### config.mk
export PLATFORM = asap7
export DESIGN_NAME = pwm_reg_bank_flat
export DESIGN_NICKNAME = d
export VERILOG_FILES = /design/src/rtl/pwm_reg_bank_if.sv /design/src/rtl/pwm_reg_bank.sv /design/src/flat_wrapper.sv
export SDC_FILE = /design/constraint.sdc
export NUM_CORES = 1
export LEC_CHECK = 0
export BUFFER_PORTS_ARGS = -buffer_cell BUFx2_ASAP7_75t_R
export CORE_MARGIN = 1
export CORE_UTILIZATION = 40
export CORNER = BC
export CTS_CLUSTER_SIZE = 24
export DETAILED_ROUTE_END_ITERATION = 7
export GPL_TIMING_DRIVEN = 0
export PLACE_DENSITY = 0.56
export RECOVER_POWER = 100
export SYNTH_ARGS = -nofsm -noshare
export SYNTH_HDL_FRONTEND = slang
export SYNTH_SLANG_ARGS = --single-unit
export TNS_END_PERCENT = 5
### constraint.sdc
# times in ps, capacitances in fF
create_clock -name clk -period 237 [get_ports clk]
set_input_delay 47.4 -clock clk [delete_from_list [all_inputs] [get_ports clk]]
set_output_delay 47.4 -clock clk [all_outputs]
set_load 1 [all_outputs]
### src/rtl/pwm_reg_bank_if.sv
// GPMC-side bus between gpmc_sync and the PWM register bank.
// All strobes are active-low; data_out flows host->FPGA, data_in FPGA->host.
interface pwm_reg_bank_if #(
    parameter int ADDR_WIDTH = 4,
    parameter int DATA_WIDTH = 16
);
    logic                  cs;
    logic                  we;
    logic                  oe;
    logic [ADDR_WIDTH-1:0] address;
    logic [DATA_WIDTH-1:0] data_out;
    logic [DATA_WIDTH-1:0] data_in;

    modport master (
        output cs, we, oe, address, data_out,
        input  data_in
    );

    modport slave (
        input  cs, we, oe, address, data_out,
        output data_in
    );
endinterface

### src/rtl/pwm_reg_bank.sv
// PWM register bank: staged PERIOD/DUTY, validated apply with optional
// deferral to the PWM period boundary, and a W1C status register.
module pwm_reg_bank #(
    parameter int ADDR_WIDTH  = 4,
    parameter int DATA_WIDTH  = 16,
    parameter bit SYNC_UPDATE = 1'b1
) (
    input  logic           clk,
    input  logic           rst_n,
    pwm_reg_bank_if.slave  bus,
    input  logic           period_end,
    output logic           pwm_rst,
    output logic           pwm_en,
    output logic           pwm_polarity,
    output logic [31:0]    period,
    output logic [31:0]    duty_cycle,
    output logic           update
);

    localparam logic [ADDR_WIDTH-1:0] A_CTRL      = ADDR_WIDTH'(0);
    localparam logic [ADDR_WIDTH-1:0] A_PERIOD_HI = ADDR_WIDTH'(1);
    localparam logic [ADDR_WIDTH-1:0] A_PERIOD_LO = ADDR_WIDTH'(2);
    localparam logic [ADDR_WIDTH-1:0] A_DUTY_HI   = ADDR_WIDTH'(3);
    localparam logic [ADDR_WIDTH-1:0] A_DUTY_LO   = ADDR_WIDTH'(4);
    localparam logic [ADDR_WIDTH-1:0] A_STATUS    = ADDR_WIDTH'(5);

    typedef enum logic [1:0] {
        IDLE,
        PENDING,
        COMMIT
    } state_t;

    state_t state, state_next;

    logic        write_cond, read_cond, write_active, write_stb;
    logic        wr_ctrl, wr_status, stage_wr, apply_req, pending, duty_ok;
    logic        reject_set, drop_set, reject_flag, drop_flag;
    logic [31:0] period_stage, duty_stage;
    logic [15:0] rd_value;

    assign write_cond = !bus.cs && !bus.we && bus.oe;
    assign read_cond  = !bus.cs && bus.we && !bus.oe;
    // Only the first cycle of a held write access is acted upon.
    assign write_stb  = write_cond && !write_active;

    assign wr_ctrl   = write_stb && (bus.address == A_CTRL);
    assign wr_status = write_stb && (bus.address == A_STATUS);
    assign stage_wr  = write_stb && (bus.address >= A_PERIOD_HI) && (bus.address <= A_DUTY_LO);
    assign apply_req = wr_ctrl && bus.data_out[3];
    assign pending   = (state != IDLE);
    assign duty_ok   = (duty_stage <= period_stage);
    assign drop_set  = pending && (stage_wr || apply_req);

    always_ff @(posedge clk or negedge rst_n) begin
        if (!rst_n) state <= IDLE;
        else        state <= state_next;
    end

    always_comb begin
        state_next = state;
        reject_set = 1'b0;
        case (state)
            IDLE: begin
                if (apply_req) begin
                    if (!duty_ok)                   reject_set = 1'b1;
                    else if (!SYNC_UPDATE || !pwm_en) state_next = COMMIT;
                    else                            state_next = PENDING;
                end
            end
            // Losing pwm_en means no period_end is coming, so commit at once.
            PENDING: if (period_end || !pwm_en) state_next = COMMIT;
            COMMIT:  state_next = IDLE;
            default: state_next = IDLE;
        endcase
    end

    always_ff @(posedge clk or negedge rst_n) begin
        if (!rst_n) begin
            write_active <= 1'b0;
            pwm_rst      <= 1'b1;
            pwm_en       <= 1'b0;
            pwm_polarity <= 1'b0;
            period_stage <= '0;
            duty_stage   <= '0;
            period       <= '0;
            duty_cycle   <= '0;
            update       <= 1'b0;
            reject_flag  <= 1'b0;
            drop_flag    <= 1'b0;
        end else begin
            write_active <= write_cond;
            if (wr_ctrl) begin
                pwm_rst      <= bus.data_out[0];
                pwm_en       <= bus.data_out[1];
                pwm_polarity <= bus.data_out[2];
            end
            if (stage_wr && !pending) begin
                case (bus.address)
                    A_PERIOD_HI: period_stage[31:16] <= bus.data_out[15:0];
                    A_PERIOD_LO: period_stage[15:0]  <= bus.data_out[15:0];
                    A_DUTY_HI:   duty_stage[31:16]   <= bus.data_out[15:0];
                    default:     duty_stage[15:0]    <= bus.data_out[15:0];
                endcase
            end
            if (state == COMMIT) begin
                period     <= period_stage;
                duty_cycle <= duty_stage;
            end
            update <= (state == COMMIT);
            // A set event in the same cycle as a W1C clear wins.
            reject_flag <= reject_set || (reject_flag && !(wr_status && bus.data_out[1]));
            drop_flag   <= drop_set   || (drop_flag   && !(wr_status && bus.data_out[2]));
        end
    end

    always_comb begin
        rd_value = '0;
        case (bus.address)
            A_CTRL:      rd_value = {13'd0, pwm_polarity, pwm_en, pwm_rst};
            A_PERIOD_HI: rd_value = period_stage[31:16];
            A_PERIOD_LO: rd_value = period_stage[15:0];
            A_DUTY_HI:   rd_value = duty_stage[31:16];
            A_DUTY_LO:   rd_value = duty_stage[15:0];
            A_STATUS:    rd_value = {13'd0, drop_flag, reject_flag, pending};
            default:     rd_value = '0;
        endcase
    end

    always_ff @(posedge clk or negedge rst_n) begin
        if (!rst_n)         bus.data_in <= '0;
        else if (read_cond) bus.data_in <= DATA_WIDTH'(rd_value);
        else                bus.data_in <= '0;
    end

endmodule

### src/flat_wrapper.sv
// flat-port wrapper written by rule: the top's interface ports become plain ports
module pwm_reg_bank_flat 
#(
    parameter int ADDR_WIDTH  = 4,
    parameter int DATA_WIDTH  = 16,
    parameter bit SYNC_UPDATE = 1'b1
)
  (clk, rst_n, period_end, pwm_rst, pwm_en, pwm_polarity, period, duty_cycle, update, bus_cs, bus_we, bus_oe, bus_address, bus_data_out, bus_data_in);
  pwm_reg_bank_if #(.ADDR_WIDTH(ADDR_WIDTH), .DATA_WIDTH(DATA_WIDTH)) bus_i ();
  input  logic clk;
  input  logic rst_n;
  input  logic period_end;
  output logic pwm_rst;
  output logic pwm_en;
  output logic pwm_polarity;
  output logic [31:0] period;
  output logic [31:0] duty_cycle;
  output logic update;
  input wire logic [$bits(bus_i.cs)-1:0] bus_cs;
  input wire logic [$bits(bus_i.we)-1:0] bus_we;
  input wire logic [$bits(bus_i.oe)-1:0] bus_oe;
  input wire logic [$bits(bus_i.address)-1:0] bus_address;
  input wire logic [$bits(bus_i.data_out)-1:0] bus_data_out;
  output wire logic [$bits(bus_i.data_in)-1:0] bus_data_in;
  assign bus_i.cs = bus_cs;
  assign bus_i.we = bus_we;
  assign bus_i.oe = bus_oe;
  assign bus_i.address = bus_address;
  assign bus_i.data_out = bus_data_out;
  assign bus_data_in = bus_i.data_in;
  pwm_reg_bank #(.ADDR_WIDTH(ADDR_WIDTH), .DATA_WIDTH(DATA_WIDTH), .SYNC_UPDATE(SYNC_UPDATE)) u_core (.clk(clk), .rst_n(rst_n), .bus(bus_i), .period_end(period_end), .pwm_rst(pwm_rst), .pwm_en(pwm_en), .pwm_polarity(pwm_polarity), .period(period), .duty_cycle(duty_cycle), .update(update));
endmodule
# Word level (Yosys, flattened, before mapping)
# Cells that the tools add are included.
word_totals:
  elab_cells: 76
  in_bits: 26
  output_inout_bits: 84
  reg_bits: 153
op_classes:
  bitwise: 1
  muxes: 10
  n_reduce_logical: 37
  n_eq_ne: 10
  order_cmp: 3
ops:
  columns: ["op", "n"]
  rows:
  - ["case mux 16 bit (6 select lines)", 1]
  - ["<= comparator 32 bit", 1]
  - ["logical AND 1 bit", 16]
  - ["2-to-1 mux 16 bit", 1]
  - ["equality test 4 x 2 -> 1 bit (second input constant)", 2]
  - ["equality test 4 x 3 -> 1 bit (second input constant)", 2]
  - ["zero test 1 bit", 8]
  - ["2-to-1 mux 2 bit", 4]
  - ["AND reduction 2 bit", 4]
  - ["!= test 2 x 1 -> 1 bit (second input constant)", 3]
  - ["equality test 4 x 1 -> 1 bit (second input constant)", 1]
  - [">= comparator 4 x 1 -> 1 bit (second input constant)", 1]
  - ["<= comparator 4 x 3 -> 1 bit (second input constant)", 1]
  - ["zero test 4 bit", 1]
  - ["logical OR 1 bit", 4]
  - ["case mux 2 bit (2 select lines)", 1]
  - ["2-to-1 mux 1 bit", 3]
  - ["AND reduction 3 bit", 1]
  - ["OR reduction 3 bit", 1]
  - ["equality test 2 x 1 -> 1 bit (second input constant)", 1]
  - ["equality test 2 bit (second input constant)", 1]
  - ["zero test 2 bit", 1]
  - ["nonzero test 2 bit", 1]
  - ["NOT 1 bit", 1]

# Logic depth before layout (Yosys ltp)
# Gate-level depths: netlist (run 1).
logic_depth:
  word_depth: 9
  depth_mapped: 9
  mapped_depth_nobuf: 7

# Least setup slack after synthesis (run 1)
# No wires, ideal clock.
synth_timing:
  path_kind: "input port to flip-flop"
  from: "input port bus_address[3]"
  to: "register u_core.period_stage[16]"
  setup_time_ps: 14.7
  path_stages: 8
  slack_ps: 15.6
  arrival_time_ps: 206.7
  t_required_ps: 222.3
  n_path_buf: 2
  cell_sequence: "BUFx2 -> OR4x2 -> INVx1 -> OR3x2 -> NOR2x2 -> AND4x2 -> BUFx2 -> OA21x2"
synth_between:
  elab_chain_cells: 5
  elab_cells_between_ends: 7
  classes_between: "order compare (2); eq/ne (1); reduce/logical (4)"
synth_lines:
  columns: ["element", "line_no", "rtl"]
  rows:
  - ["from (decl)", "flat_wrapper.sv:22", "input wire logic [$bits(bus_i.address)-1:0] bus_address;"]
  - [">= comparator 4 x 1 -> 1 bit", "pwm_reg_bank.sv:48", "assign stage_wr = write_stb && (bus.address >= A_PERIOD_HI) && (bus.address <= A_DUTY_LO);"]
  - ["logical AND 1 bit (2 in series)", "pwm_reg_bank.sv:48", null]
  - ["logical AND 1 bit", "pwm_reg_bank.sv:97", "if (stage_wr && !pending) begin"]
  - ["AND reduction 2 bit (no line) (*)", null, null]
  - ["to (signal assigned)", "pwm_reg_bank.sv:99", "A_PERIOD_HI: period_stage[31:16] <= bus.data_out[15:0];"]
  - ["to (decl)", "pwm_reg_bank.sv:38", "logic [31:0] period_stage, duty_stage;"]
# Mark *: on every way between the ends. The rest lies on a longest branch, timed or not.
# A chain may end at the register's enable or synchronous reset.

# Worst setup path after layout (run 1)
layout_timing:
  from: "register u_core.period_stage[22]"
  to: "register u_core.state[0]"
layout_between:
  elab_chain_cells: 3
layout_lines:
  columns: ["element", "line_no", "rtl"]
  rows:
  - ["<= comparator 32 bit", "pwm_reg_bank.sv:51", "assign duty_ok = (duty_stage <= period_stage);"]
  - ["!= test 2 x 1 -> 1 bit (no line)", null, null]
  - ["AND reduction 3 bit (no line)", null, null]
  - ["to (signal assigned)", "pwm_reg_bank.sv:56", "else state <= state_next;"]
  - ["to (decl)", "pwm_reg_bank.sv:33", "state_t state, state_next;"]
# No other way between the ends.

==> qor.yml, run 1 <==
status: "finished, final reports clean"
p_int_mw: 2.20
hold_viol: 0
root_buffer: "BUFx4"
comb_power_share_pct: 31.3
die_y_um: 18.8
yosysMostFrequentCell: "DFFASRHQNx1"
holdPathEnd: "u_core.period_stage[20]$_DFFE_PN0P_"
clock-sinks: 153
period_minus_slack_ps: 231
cts_tree: "built"
min_period_over_period_pct: 97.6
grt_pass1_wl_mm: 4.29
critPathKind: "flip-flop to flip-flop"
post-dp-hpwl_mm: 2.12
drive_above_1_share_pct: 36.9
critical_path_arrival_ps: 280
r2r.worst_path.cells: 7
r2r_slack_ps: 6
grt_pass1_vias: 7385
grt_max_degree: 56
wirelength_mm: 2.88
ys_warn_count: 1
synth.top_cells.by_area: "DFFASRHQNx1, OA21x2, NOR2x1, INVx1, AO21x1"
setup_viol: 0
reg2reg_to: "u_core.state[0]$_DFFE_PN0P_"
start_kind: "flip-flop"
rsz0062_at_grt: "no"
fp.coreArea_sq_um: 281
multi_input_area_sq_um: 46.3
n_fill_cell: 1617
synth_ff_type: "DFFASRHQNx1"
routedWlPerCell_um: 2.36
synth_top_area_share_pct: 51.1
switchingPower_mw: 0.984
clock_latency_ps: 65
avgSynthCellArea_sq_um: 0.147
seqCellArea_sq_um: 58.0
dieArea_sq_um: 355
synth_common_cells: "DFFASRHQNx1, INVx1, NOR2x1, OA21x2, AO21x1"
min_path_type: "input pin to flip-flop"
hold_depth: 2
swShare_pct: 30.9
die_x_um: 18.8
num_antenna_cells: 0
seq_power_share_pct: 40.1
grt_use_total_pct: 9.94
finalCoreUtilization_pct: 49.7
cts.htree.levels: 4
cts.reportedPaths.clkPinSlew_ps: 13
via_per_inst: 6.84
reg2reg_from: "u_core.period_stage[22]$_DFFE_PN0P_"
max_slew.worst_pin.slew_ps: 198
maxCapViolations: 0
grt.overflow.total: 0
cp.required_ps: 286
power_density_mw_per_mm2: 22800
p_total_mw: 3.19
seq_area_frac_synth_pct: 51.1
clockPowerShare_pct: 28.5
initial_core_util_pct: 40.4
cts_buffer_depth: 2
antenna_left: 0
p_leak_nw: 74.0
peakVddDrop_mv: 5.93
cp-end-kind: "flip-flop"
first_iter_violations: 213
synthCells: 772
nNetsFinal: 1112
ys_async_sr_fraction_pct: 100
drc: 0
relSlewSlack_pct: 38.2
syn_to_final_growth_pct: 23.0
drv_slew: 0
port_buffers: 108
io_pins: 110
fp-row-count: 62
cts_made_buffers: 17
gp_congestion: 0.567
syn_area_sq_um: 113
crit_fanout: 6
dr.pass1.iters: 4
via_count: 8353
hold_start: "bus_data_out[4]"
ys_types: 35
max_freq_mhz: 4320
skew_ps: 4.37
synth_top_area_cell: "DFFASRHQNx1"
synth-seq-cells: 153
[flip-flops by register name (all words and copies together), names as in the netlist, 2 cells and up]
| signal | flops |
|---|---|
| u_core.duty_cycle | 32 |
| u_core.duty_stage | 32 |
| u_core.period | 32 |
| u_core.period_stage | 32 |
| u_core.bus.data_in | 16 |
| u_core.state | 2 |
[layout make-up]
cell class                      instances  share of cell area, %
Buffer                                 39                   2.30
Clock buffer                           22                   2.98
Clock inverter                          9                  0.554
Inverter                              134                   4.20
Multi-Input combinational cell        445                   33.2
Sequential cell                       153                   41.5
Tap cell                              124                   2.59
Tie cell                              153                   4.79
Timing Repair Buffer                  143                   7.83
[through the flow]
| stage | instance area, sq um | worst slack (ps) | instances | hold slack (ps) | setup TNS [ps] |
|---|---|---|---|---|---|
| after detailed placement | 132 | -11.9 | 1158 | 39.8 | -347 |
| after global routing | 140 | 0.443 | 1222 | 0.620 | 0 |
| after global placement | 132 | -82.1 | 1156 | 39.6 | -1435 |
| final | 140 | 5.58 | 1222 | 3.33 | 0 |
| after CTS | 139 | 0.699 | 1210 | 0.154 | 0 |
| after floorplan | 120 | 15.6 | 924 | 21.6 | 0 |
[what timing repair did]
action / 4_1_cts / 5_1_grt
setup buffers: 11 / 7
resized for setup: 0 / 3
pin swaps: 0 / 1
hold buffers: 10 / 5
endpoints found under the hold margin: 30 / 11
endpoints found under the setup margin: 3 / 3
[routing by layer]
layer,GRT usage (%),vias up,routed length (um)
M1,-,3004,-
M2,25.0,4770,1210
M3,18.9,495,1350
M4,2.48,84,246
M5,2.40,0,72
M6,0,0,0
M7,0,-,0
[cells by family (layout without fill, tap and decap cells)]
logic type	Yosys count	after routing	share of synthesized area, %
AO/OA/AOI/OAI	208	208	19.9
XOR/XNOR	31	31	4.38
adder cells (fa/ha/maj)	6	6	0.694
buffers and inverters	173	347	8.11
flip-flops	153	153	51.1
other	1	153	0.0385
AND/OR/NAND/NOR	200	200	15.8
[power groups by stage]
stage | Combinational, mW | Clock [mW] | Sequential, mW
5_1_grt | 1.05 | 0.947 | 1.29
3_3_place_gp | 0.960 | 0 | 1.31
2_1_floorplan | 0.681 | 0 | 1.28
3_5_place_dp | 0.969 | 0 | 1.31
6_report | 0.998 | 0.909 | 1.28
4_1_cts | 0.998 | 0.916 | 1.28
[worst max path at each step]
stage / to / cells past startpoint / startpoint / slack, ps
after floorplan: u_core.period_stage[16]$_DFFE_PN0P_ / 8 / bus_address[3] / 16
after global placement: u_core.pwm_rst$_DFFE_PN1P_ / 1 / rst_n / -82
after detailed placement: u_core.period_stage[16]$_DFFE_PN0P_ / 8 / bus_oe / -12
after CTS: u_core.state[0]$_DFFE_PN0P_ / 7 / u_core.period_stage[23]$_DFFE_PN0P_ / 0.7
after global routing: u_core.period[2]$_DFFE_PN0P_ / 7 / u_core.state[1]$_DFFE_PN0P_ / 0.4
final: u_core.state[0]$_DFFE_PN0P_ / 7 / u_core.period_stage[22]$_DFFE_PN0P_ / 6
[critical path, cell delays in order (launching register included)]
cell and delay [ps]:
DFFASRHQNx1 58, XNOR2x2 26, AND4x1 25, AND4x1 28, AND3x4 24, AO21x1 19
AO33x2 22, AO21x1 12
[placed cells by master, fill, tap and decap left out, types with 3 or more instances in the layout]
| master | n |
|---|---|
| INVx1 | 134 |
| AO21x2 | 20 |
| AOI21x1 | 3 |
| AND4x2 | 4 |
| BUFx6f | 4 |
| OAI21x1 | 4 |
| AND4x1 | 7 |
| AOI22x1 | 3 |
| BUFx2 | 156 |
| OA21x2 | 82 |
| AO21x1 | 56 |
| BUFx3 | 23 |
| AO22x1 | 7 |
| OA22x2 | 4 |
| NOR2x1 | 83 |
| XNOR2x2 | 30 |
| INVx4 | 4 |
| TIEHIx1 | 153 |
| INVx3 | 3 |
| BUFx10 | 16 |
| OA211x2 | 8 |
| MAJx2 | 6 |
| OR4x1 | 6 |
| AND2x2 | 14 |
| NAND2x1 | 32 |
| OA222x2 | 16 |
| DFFASRHQNx1 | 153 |
| OR2x2 | 3 |
| OR3x1 | 42 |
| AND3x1 | 6 |
Note: power is estimated with default switching activity, not from simulation.
==> run 2: changes to the inputs <==
--- a/config.mk
+++ b/config.mk
@@ -6,13 +6,15 @@
 export NUM_CORES = 1
 export LEC_CHECK = 0
 export BUFFER_PORTS_ARGS = -buffer_cell BUFx2_ASAP7_75t_R
+export CELL_PAD_IN_SITES_DETAIL_PLACEMENT = 0
+export CELL_PAD_IN_SITES_GLOBAL_PLACEMENT = 1
 export CORE_MARGIN = 1
 export CORE_UTILIZATION = 40
 export CORNER = BC
 export CTS_CLUSTER_SIZE = 24
 export DETAILED_ROUTE_END_ITERATION = 7
 export GPL_TIMING_DRIVEN = 0
-export PLACE_DENSITY = 0.56
+export PLACE_DENSITY = 0.67
 export RECOVER_POWER = 100
 export SYNTH_ARGS = -nofsm -noshare
 export SYNTH_HDL_FRONTEND = slang
==> qor.yml, run 2 (same netlist as run 1, synthesis figures left out) <==
status: "finished, final reports clean"
reg2reg_to: "u_core.state[0]$_DFFE_PN0P_"
cts_buffer_depth: 2  # unchanged
maxCapViolations: 0  # unchanged
holdPathEnd: "u_core.duty_stage[5]$_DFFE_PN0P_"
min_path_type: "input pin to flip-flop"
grt_use_total_pct: 9.80  # -0.13 points
initial_core_util_pct: 40.4  # unchanged
r2r.worst_path.cells: 7  # unchanged
whs_ps: 1.45  # -1.88 ps
peakVddDrop_mv: 5.66  # -4.4%
nNetsFinal: 1116  # +0.36%
hold_viol: 0  # unchanged
start_kind: "flip-flop"
hold_depth: 2  # unchanged
critPathKind: "flip-flop to flip-flop"
crit_chain: "XNOR2x2, AND4x1, AND4x1, AND3x2, AO21x1, AO33x2, AO21x1"
cts.reportedPaths.clkPinSlew_ps: 13  # about the same
cts_made_buffers: 17  # unchanged
rsz0062_at_grt: "no"
dr.pass1.iters: 4  # unchanged
crit_fanout: 5  # -1
critical_path_arrival_ps: 283  # +2 ps
hold_start: "bus_data_out[5]"
port_buffers: 108  # unchanged
layout_common_cells: "BUFx2, DFFASRHQNx1, TIEHIx1"
first_iter_violations: 213  # unchanged
crit_path_top_delay_cell: "DFFASRHQNx1"
post-dp-hpwl_mm: 2.14  # +0.76%
power_density_mw_per_mm2: 22800  # -0.24%
clock-sinks: 153  # unchanged
wirelength_mm: 2.92  # +1.2%
die_y_um: 18.8  # unchanged
cts.htree.levels: 4  # unchanged
drc: 0  # unchanged
grt_max_degree: 57  # +1.8%
drv_slew: 0  # unchanged
max_stage_delay_ps: 57  # about the same
cts_tree: "built"
n_fill_cell: 1636  # +1.2%
max_freq_mhz: 4300  # -0.45%
cp-end-kind: "flip-flop"
setup_viol: 0  # unchanged
setup-tns-final_ps: 0  # unchanged
drive_above_1_share_pct: 37.3  # +0.38 points
dp_cells: 1158  # unchanged
root_buffer: "BUFx4"
skew_ps: 5.49  # +1.12 ps
period_minus_slack_ps: 232  # +1.05 ps
min_period_over_period_pct: 98.1  # +0.44 points
dieArea_sq_um: 355  # unchanged
p_total_mw: 3.19  # about the same
r2r_slack_ps: 5  # about the same
syn_to_final_growth_pct: 23.3
final_common_cell: "BUFx2"
fin_cells: 1227  # +0.41%
routedWlPerCell_um: 2.38  # +0.77%
via_count: 8329  # -0.29%
grt_pass1_wl_mm: 4.22  # -1.7%
grt.overflow.total: 0  # unchanged
via_per_inst: 6.79  # -0.69%
p_leak_nw: 74.4  # +0.50%
grt_pass1_vias: 7149  # -3.2%
reg2reg_from: "u_core.duty_stage[21]$_DFFE_PN0P_"
cp.required_ps: 287  # about the same
max_slew.worst_pin.slew_ps: 215  # +16.9 ps
fp-row-count: 62  # unchanged
num_antenna_cells: 0  # unchanged
clock_latency_ps: 65  # about the same
antenna_left: 0  # unchanged
io_pins: 110  # unchanged
relSlewSlack_pct: 32.9  # -5.3 points
fp.coreArea_sq_um: 281  # unchanged
die_x_um: 18.8  # unchanged
gp_congestion: 0.569  # +0.32%
run 2: changes by cell type in the layout (fill, tap and decap cells not counted), sizes merged:
| cell | previous run | this run |
|---|---|---|
| INV | 143 | 146 |
| BUF | 204 | 206 |
run 2: worst max-delay path: cells and delay by family (launching register included):
| family | cells | cell delay, ps |
|---|---|---|
| flip-flops | 1 | 57 |
| XOR/XNOR | 1 | 27 |
| AND/OR/NAND/NOR | 3 | 79 |
| AO/OA/AOI/OAI | 3 | 54 |
run 2: worst max-delay path by stage:
stage | depth (start not counted) | endpoint | slack (ps) | from
finish | 7 | u_core.state[0]$_DFFE_PN0P_ | 5 | u_core.duty_stage[21]$_DFFE_PN0P_
floorplan | 8 | u_core.period_stage[16]$_DFFE_PN0P_ | 16 | bus_address[3]
global placement | 1 | u_core.pwm_rst$_DFFE_PN1P_ | -90 | rst_n
CTS | 7 | u_core.state[0]$_DFFE_PN0P_ | 0.5 | u_core.period_stage[23]$_DFFE_PN0P_
global route | 7 | u_core.state[0]$_DFFE_PN0P_ | 1 | u_core.duty_stage[12]$_DFFE_PN0P_
detailed placement | 8 | u_core.period_stage[16]$_DFFE_PN0P_ | -12 | bus_oe
run 2: cell type report:
class | instances | area, sq um | area share [%]
flip-flops and latches | 153 | 58.0 | 41.5
clock buffers | 20 | 3.85 | 2.75
tie cells | 153 | 6.69 | 4.78
well taps | 124 | 3.62 | 2.58
repair buffers | 147 | 11.3 | 8.08
clock inverters | 12 | 1.08 | 0.771
multi-input cells | 445 | 46.3 | 33.1
inverters | 134 | 5.86 | 4.19
plain buffers | 39 | 3.25 | 2.32
run 2: timing repair:
item                                    CTS  global route
setup buffers                             9            14
resized for setup                         0             2
hold buffers                              8             6
hold endpoints to repair                 19            12
endpoints found under the setup margin    3             3
run 2: through the flow:
step / area, sq um / util, % / worst slack [ps]
2_1_floorplan: 120 / - / 15.6
5_1_grt: 140 / 49.8 / 1.17
3_5_place_dp: 132 / 47.0 / -11.9
6_report: 140 / 49.8 / 4.53
3_3_place_gp: 132 / 46.8 / -90.2
4_1_cts: 139 / 49.3 / 0.518
run 2: report_power, final:
part	leakage [nW]	total [mW]	switching, mW	internal (mW)
Clock	4.45	0.901	0.417	0.484
Combinational	52.6	1.01	0.436	0.575
Sequential	17.4	1.28	0.148	1.13
Total	74.4	3.19	1.00	2.19
run 2: layer usage:
metal / global-route usage (%) / wire [um] / vias up
M1: - / - / 3013
M2: 25.4 / 1270 / 4781
M3: 18.3 / 1360 / 461
M4: 2.52 / 227 / 74
M5: 2.12 / 59 / 0
M6: 0 / 0 / 0
M7: 0 / 0 / -
